$ cat src/rtl/ts_qos_pkg.sv
// Shared definitions for the 4-input TS QoS controller: channel sizing,
// selection-state encoding and the power-on channel priority order.
package ts_qos_pkg;

  localparam int NUM_CH = 4;
  localparam int CH_W   = 2;

  typedef logic [CH_W-1:0] ch_t;

  typedef enum logic [1:0] {
    S_AUTO   = 2'd0,
    S_MANUAL = 2'd1,
    S_NONE   = 2'd2
  } sel_state_e;

  localparam logic [7:0] PRIO_RESET_DEFAULT = 8'b11100100;

  // Entry idx of the packed priority list; entry 0 is the highest rank.
  function automatic ch_t prio_entry(input logic [7:0] prio, input int idx);
    return prio[idx*CH_W +: CH_W];
  endfunction

endpackage

$ cat src/rtl/ts_err_window_counter.sv
// Window timer plus one saturating error counter per channel. All counters
// clear when the window expires; expire_o is the registered expire pulse.
module ts_err_window_counter
  import ts_qos_pkg::*;
#(
  parameter int TIMER_W = 20
) (
  input  logic                        clk,
  input  logic                        rst,
  input  logic [NUM_CH-1:0]           err_pulse,
  input  logic [TIMER_W-1:0]          reset_timer,
  output logic [NUM_CH-1:0][7:0]      count_o,
  output logic                        expire_o
);

  logic [TIMER_W-1:0]     timer_q, timer_d;
  logic [NUM_CH-1:0][7:0] count_q, count_d;
  logic                   expire_s;
  logic                   expire_q;

  // ">=" rather than "==" so a shortened window still expires promptly.
  always_comb begin
    expire_s = (reset_timer != '0) && (timer_q >= (reset_timer - TIMER_W'(1)));
    if (expire_s || (reset_timer == '0)) begin
      timer_d = '0;
    end else begin
      timer_d = timer_q + TIMER_W'(1);
    end
    count_d = count_q;
    for (int n = 0; n < NUM_CH; n++) begin
      if (expire_s) begin
        count_d[n] = err_pulse[n] ? 8'd1 : 8'd0;
      end else if (err_pulse[n] && (count_q[n] != 8'hFF)) begin
        count_d[n] = count_q[n] + 8'd1;
      end else begin
        count_d[n] = count_q[n];
      end
    end
  end

  always_ff @(posedge clk) begin
    if (rst) begin
      timer_q  <= '0;
      count_q  <= '0;
      expire_q <= 1'b0;
    end else begin
      timer_q  <= timer_d;
      count_q  <= count_d;
      expire_q <= expire_s;
    end
  end

  assign count_o  = count_q;
  assign expire_o = expire_q;

endmodule

$ cat src/rtl/ts_channel_selector.sv
// Channel-selection engine: tracks channel health from windowed error counts
// and picks the active TS channel by manual override or priority/fallback.
module ts_channel_selector
  import ts_qos_pkg::*;
#(
  parameter int ERR_THRESH = 8,
  parameter int TIMER_W    = 20
) (
  input  logic               clk,
  input  logic               rst,
  input  logic [3:0]         err_pulse,
  input  logic [3:0]         signal_in,
  input  logic               fallback_enable,
  input  logic               manual_enable,
  input  logic [1:0]         manual_channel,
  input  logic [7:0]         channel_priority,
  input  logic [TIMER_W-1:0] reset_timer,
  output logic [1:0]         active_channel,
  output logic [3:0]         signal_present,
  output logic [7:0]         error_count_ch0,
  output logic [7:0]         error_count_ch1,
  output logic [7:0]         error_count_ch2,
  output logic [7:0]         error_count_ch3,
  output logic               switch_event,
  output logic               no_valid_channel
);

  localparam logic [7:0] THRESH_C = 8'(ERR_THRESH);

  sel_state_e             state_q, state_d;
  ch_t                    active_q, active_d;
  logic [NUM_CH-1:0]      sig_q;
  logic                   sw_q, sw_d;
  logic                   nvc_q, nvc_d;
  logic [NUM_CH-1:0][7:0] cnt_s;
  logic                   expire_s;
  logic [NUM_CH-1:0]      healthy_s;
  logic                   cand_valid_s;
  ch_t                    cand_s;
  logic                   cur_listed_s;

  ts_err_window_counter #(.TIMER_W(TIMER_W)) u_err_window (
    .clk         (clk),
    .rst         (rst),
    .err_pulse   (err_pulse),
    .reset_timer (reset_timer),
    .count_o     (cnt_s),
    .expire_o    (expire_s)
  );

  // First healthy listed channel wins; duplicates keep their first rank.
  always_comb begin
    healthy_s    = '0;
    cand_valid_s = 1'b0;
    cand_s       = '0;
    cur_listed_s = 1'b0;
    for (int n = 0; n < NUM_CH; n++) begin
      healthy_s[n] = sig_q[n] && (cnt_s[n] < THRESH_C);
    end
    for (int k = 0; k < NUM_CH; k++) begin
      if (!cand_valid_s && healthy_s[prio_entry(channel_priority, k)]) begin
        cand_valid_s = 1'b1;
        cand_s       = prio_entry(channel_priority, k);
      end else begin
        cand_valid_s = cand_valid_s;
      end
      if (prio_entry(channel_priority, k) == active_q) begin
        cur_listed_s = 1'b1;
      end else begin
        cur_listed_s = cur_listed_s;
      end
    end
  end

  always_comb begin
    state_d  = state_q;
    active_d = active_q;
    if (manual_enable) begin
      state_d  = S_MANUAL;
      active_d = manual_channel;
    end else begin
      case (state_q)
        S_MANUAL: begin
          state_d = S_AUTO;
          if (!fallback_enable) begin
            active_d = prio_entry(channel_priority, 0);
          end else if (cand_valid_s) begin
            active_d = cand_s;
          end else begin
            state_d = S_NONE;
          end
        end
        S_AUTO: begin
          if (!fallback_enable) begin
            active_d = prio_entry(channel_priority, 0);
          end else if (!healthy_s[active_q] || !cur_listed_s) begin
            if (cand_valid_s) begin
              active_d = cand_s;
            end else begin
              state_d = S_NONE;
            end
          end else if (expire_s && cand_valid_s) begin
            // Current channel is healthy, so any other candidate outranks it.
            active_d = cand_s;
          end else begin
            active_d = active_q;
          end
        end
        S_NONE: begin
          if (!fallback_enable) begin
            state_d = S_AUTO;
          end else if (cand_valid_s) begin
            state_d  = S_AUTO;
            active_d = cand_s;
          end else begin
            state_d = S_NONE;
          end
        end
        default: begin
          state_d = S_AUTO;
        end
      endcase
    end
    nvc_d = (state_d == S_NONE);
    sw_d  = (active_d != active_q);
  end

  always_ff @(posedge clk) begin
    if (rst) begin
      state_q  <= S_AUTO;
      active_q <= '0;
      sig_q    <= '0;
      sw_q     <= 1'b0;
      nvc_q    <= 1'b0;
    end else begin
      state_q  <= state_d;
      active_q <= active_d;
      sig_q    <= signal_in;
      sw_q     <= sw_d;
      nvc_q    <= nvc_d;
    end
  end

  assign active_channel   = active_q;
  assign signal_present   = sig_q;
  assign switch_event     = sw_q;
  assign no_valid_channel = nvc_q;
  assign error_count_ch0  = cnt_s[0];
  assign error_count_ch1  = cnt_s[1];
  assign error_count_ch2  = cnt_s[2];
  assign error_count_ch3  = cnt_s[3];

endmodule
$ cat config.mk
export PLATFORM = asap7
export DESIGN_NAME = ts_channel_selector
export DESIGN_NICKNAME = d
export VERILOG_FILES = /design/src/rtl/ts_qos_pkg.sv /design/src/rtl/ts_err_window_counter.sv /design/src/rtl/ts_channel_selector.sv
export SDC_FILE = /design/constraint.sdc
export NUM_CORES = 1
export LEC_CHECK = 0
export BUFFER_PORTS_ARGS = -buffer_cell BUFx2_ASAP7_75t_R
export CAP_MARGIN = 25
export CORE_MARGIN = 1
export CORE_UTILIZATION = 52
export CORNER = BC
export CTS_CLUSTER_SIZE = 25
export DETAILED_ROUTE_END_ITERATION = 16
export GPL_TIMING_DRIVEN = 0
export HOLD_SLACK_MARGIN = 12.0
export PLACE_DENSITY_LB_ADDON = 0.08
export SLEW_MARGIN = 10
export SYNTH_ARGS = -nofsm -noshare
export SYNTH_HDL_FRONTEND = slang
export SYNTH_SLANG_ARGS = --single-unit
$ cat constraint.sdc
# times in ps, capacitances in fF
create_clock -name clk -period 310 [get_ports clk]
set_input_delay 15.5 -clock clk [delete_from_list [all_inputs] [get_ports clk]]
set_output_delay 15.5 -clock clk [all_outputs]
set_load 1 [all_outputs]
Word-level counts from Yosys, hierarchy flattened
Index checks and enable logic that the tools add are counted.
- register bits after elaboration: 63
- bits of input ports: 42
- output and inout bits: 40
- logic and storage cells: 117
- $add $sub $neg: 6
- order comparisons: 10
- equal/unequal tests: 12
- multiplexer cells: 49
- reductions and logical operators: 29
- operators with widths (kind ; number):
    two-way mux 8 bit ; 8
    two-way mux 2 bit ; 17
    adder 8 x 1 -> 8 bit (second input constant) ; 4
    less-than comparator 8 x 4 -> 1 bit (second input constant) ; 4
    inequality test 8 bit (second input constant) ; 4
    adder 20 x 1 -> 20 bit (second input constant) ; 1
    >= comparator 20 bit ; 1
    zero test 20 bit ; 1
    nonzero test 20 bit ; 1
    subtractor 20 x 1 -> 20 bit (second input constant) ; 1
    two-way mux 1 bit ; 17
    less-than comparator 2 x 3 -> 1 bit (second input constant) ; 5
    logical AND 1 bit ; 13
    binary-select mux 1 bit (select 2 bit) ; 5
    == test 2 bit ; 4
    nonzero test 2 bit ; 4
    case mux 2 bit (3 select lines) ; 1
    zero test 1 bit ; 5
    == test 2 bit (second input constant) ; 2
    case mux 2 bit (2 select lines) ; 1
    OR reduction 2 bit ; 2
    == test 2 x 1 -> 1 bit (second input constant) ; 1
    zero test 2 bit ; 1
    logical OR 1 bit ; 2
    inequality test 2 bit ; 1

Longest topological paths before layout
- depth in word-level cells: 21
- mapped depth: 13
- depth with buffers taken out: 9

Hierarchy
A second synthesis with hierarchy kept.
- cells, all modules: 573
- area, all modules: 68.264 sq um
- modules (own cells, without submodules) (module ; instances ; cells an instance ; area each (sq um) ; seq. area each (sq um)):
    ts_err_window_counter ; 1 ; 420 ; 50.782 ; 15.455
    ts_channel_selector ; 1 ; 153 ; 17.481 ; 2.624

Worst setup path before layout
Ideal clock, no wire load.
- kind: reg-to-reg
- start point: register u_err_window.timer_q[1]
- end point: register u_err_window.timer_q[18]
- setup time: 15.0 ps
- arrival: 300.9 ps
- required time: 295.0 ps
- slack: -5.9 ps
- stages on the path, launching flop included: 10
- buffers on the path: 0
- period minus slack after synthesis: 315.9 ps
- cells stage by stage: DFFHQNx1 OR5x1 OR4x1 OR4x1 OR3x1 OR3x1 OR3x1 OR2x2 XNOR2x1 AND2x2
- word-level cells in the longest chain between the ends: 4
- elaborated cells on any way between the ends: 5
- classes of those cells: add/sub (1); order compare (1); reduce/logical (3)
- RTL lines (element ; line ; text):
    start, declared ; ts_err_window_counter.sv:16 ; logic [TIMER_W-1:0] timer_q, timer_d;
    start signal, assigned ; ts_err_window_counter.sv:47 ; timer_q <= timer_d;
    >= comparator 20 bit ; ts_err_window_counter.sv:23 ; expire_s = (reset_timer != '0) && (timer_q >= (reset_timer - TIMER_W'(1)));
    logical AND 1 bit ; ts_err_window_counter.sv:23 ;
    logical OR 1 bit ; ts_err_window_counter.sv:24 ; if (expire_s || (reset_timer == '0)) begin
    OR reduction 2 bit (no source line) ; - ;
Parallel ways exist; a longest one is shown, timed or not.
A chain may end at the register's enable or synchronous reset.

Final worst setup path
Same ends and word-level chain as after synthesis.

==> results.json <==
{
  "r2r_slack_ps": 7,
  "worstSkewPairLatency_ps": 46,
  "io_buffers": 79,
  "synth_common_cells": "INVx1 (76), DFFHQNx1 (62), AND3x1 (45)",
  "synthToLayoutAreaGrowth_pct": 19.64,
  "synthAdderAreaFrac": 0.003985,
  "crit_fanout": 6,
  "p_per_area_nw_per_um2": 9840,
  "grt_pass1_wl_um": 2208,
  "synth_seq_cells": 62,
  "rows": 41,
  "yosysWarningCount": 1,
  "pre_cts_ws_ps": -21.20,
  "critical_path_required_ps": 349,
  "setup_tns_ps": 0,
  "placed_area_sq_um": 74.01,
  "grt_pass1_vias": 5065,
  "max_cap_violations": 0,
  "synth-simple-area-share": 0.3418,
  "async_flop_share": 0,
  "grt_use_total": 0.09298,
  "period_share": 0.9784,
  "ys.flop_type": "DFFHQNx1",
  "start_util": 0.5322,
  "antenna_cells": 0,
  "fin_crit_ps": 303.3,
  "yosysTopAreaCellShare": 0.2745,
  "core_region_area_sq_um": 123.7,
  "final_util": 0.6367,
  "finClkSkew_ps": 2.843,
  "cts_tree": "built",
  "synthCells": 554,
  "leakagePower_nw": 51.47,
  "syn_avg_cell_area_sq_um": 0.1189,
  "r2r-start": "u_err_window.timer_q[1]",
  "die_area_sq_um": 175.6,
  "crit_type": "register to register",
  "die_h_um": 13.25,
  "syn_area_sq_um": 65.86,
  "setup_viol_count_final": 0,
  "hold_start": "err_pulse[0]",
  "holdCritPathClass": "input pin to register",
  "finalNetCount": 719,
  "avgRoutedWirePerCell_um": 1.729,
  "grt.overflow.total": 0,
  "synth_cell_type_count": 38,
  "status": "finished, final reports clean",
  "arrival_ps": 342,
  "cts_root_buffer": "BUFx4",
  "ys_top_cells_by_area": "DFFHQNx1 (27%), AND3x1 (6.0%), OR3x1 (5.2%)",
  "yosysMostFrequentCell": "INVx1",
  "cts_buffer_depth": 2,
  "die_x_um": 13.25,
  "start_kind": "register",
  "power_mw": 0.7753,
  "cts_max_level": 3,
  "fin_area_sq_um": 78.79,
  "synth_nets": 596,
  "cts_sinks": 62,
  "drt_iter0_markers": 138,
  "rsz0062_at_grt": "false",
  "final_antenna_net_count": 0,
  "synth_compound_area_frac": 0.2035,
  "grt_max_degree": 12,
  "routed_via_density": 7.038,
  "whs_endpoint": "u_err_window.count_o[0]",
  "hold_depth": 4,
  "worst_slack_ps": 6.686,
  "seq_area_frac_synth": 0.2745,
  "drc_errors": 0,
  "clock.fmax_mhz": 3297,
  "end_kind": "register",
  "tightest_slew_ps": 55.80,
  "r2r_end": "u_err_window.timer_q[18]",
  "synth_xor_xnor_area_share": 0.09785,
  "fillers": 724,
  "drt_pre_antenna_iters": 4,
  "drive_gt1_frac": 0.4150,
  "cts.clk_slew.worst_paths_ps": 17,
  "ir_drop_mv": 5.029,
  "hold_viol": 0,
  "vias": 5377,
  "yosys.area.top_type": "DFFHQNx1",
  "cts_made_buffers": 9,
  "synth_comb_area_leader": "simple AND/OR/NAND/NOR gates",
  "place_congestion": 0.5647,
  "ios": 82,
  "relSlewSlack": 0.8256,
  "drv_slew": 0,
  "ff2ff_path_depth": 9,
  "routed_wl_um": 1321,
  "dp_hpwl_um": 1050
}
[metal layers]
metal,routed length (um),GRT usage,vias up
M7,0,0,-
M6,0,0,0
M5,44,0.02494,0
M4,102,0.02991,51
M3,661,0.1947,245
M2,511,0.2028,2883
M1,-,-,2198
[where the power goes]
group | leakage, nW | total [mW] | switching, mW | internal (mW)
registers | 10.2 | 0.316 | 0.00639 | 0.310
logic | 39.3 | 0.155 | 0.0707 | 0.0839
clock network | 2.02 | 0.305 | 0.119 | 0.185
total | 51.5 | 0.775 | 0.197 | 0.579
[worst max-delay path, stage by stage (launching register included)]
cell and delay, ps:
DFFHQNx2 52, OR5x1 36, OR4x1 35, OR4x1 33, OR3x2 30, OR3x1 30, OR3x1 29, OR2x2 23
XNOR2x1 9, AND2x2 16
[stage by stage]
step / hold WS [ps] / cells
floorplan: 17.65 / 554
global placement: 29.29 / 715
detailed placement: 29.41 / 715
CTS: 12.44 / 763
global route: 13.24 / 764
finish: 15.25 / 764
[layout make-up]
cell class	count	area (sq um)	share of cell area
Buffer	22	1.837	0.02332
Clock buffer	13	2.100	0.02665
Clock inverter	3	0.2187	0.002776
Inverter	76	3.324	0.04219
Multi-Input combinational cell	394	42.63	0.5411
Sequential cell	62	18.09	0.2296
Tap cell	82	2.391	0.03035
Timing Repair Buffer	112	8.194	0.1040
[sequential cells by signal, indices dropped and copies added (netlist names)]
name / count
signal_present: 4
state_q: 2
u_err_window.timer_q: 20
u_err_window.count_o: 32
switch_event: 1
u_err_window.expire_o: 1
active_channel: 2
[cell usage in the layout (no fill, tap or decap), drive strengths merged, types with 3 or more instances in the layout]
cell    netlist  final
AOI221        3      3
OAI21        17     17
XOR2         17     17
INV          76     79
AO21         22     22
OA211         9      9
AO22          3      3
AND3         45     45
OR4          21     21
XNOR2        23     23
BUF          22    147
NOR2         21     21
OA22          3      3
NAND2        26     26
AO221        12     12
OR2          15     15
OA21         19     19
AND2         38     38
OA31          3      3
AO32          5      5
AND4         23     23
DFFHQN       62     62
AOI21         5      5
OR3          39     39
OR5          10     10
[repair_timing]
action,4_1_cts,5_1_grt
hold buffers,30,1
gates resized for setup,2,0
endpoints found under the setup margin,2,0
setup buffers,2,0
endpoints found under the hold margin,18,1
[cell families (layout without fill, tap and decap cells)]
family          after synthesis  count (layout)
xor+xnor                     40              40
flops                        62              62
fa+ha+maj                     2               2
buf+inv                      98             226
compound gates              109             109
simple gates                243             243
[worst max-delay path by stage]
stage	start	endpoint	slack, ps	cells past startpoint
2_1_floorplan	u_err_window.timer_q[0]	u_err_window.timer_q[18]	-3	10
3_3_place_gp	reset_timer[2]	u_err_window.count_o[22]	-19	13
4_1_cts	u_err_window.timer_q[1]	u_err_window.timer_q[18]	7	9
3_5_place_dp	reset_timer[2]	u_err_window.count_o[22]	-21	13
6_report	u_err_window.timer_q[1]	u_err_window.timer_q[18]	7	9
5_1_grt	u_err_window.timer_q[1]	u_err_window.timer_q[18]	1	9
Note: power is estimated with default switching activity, not from simulation.
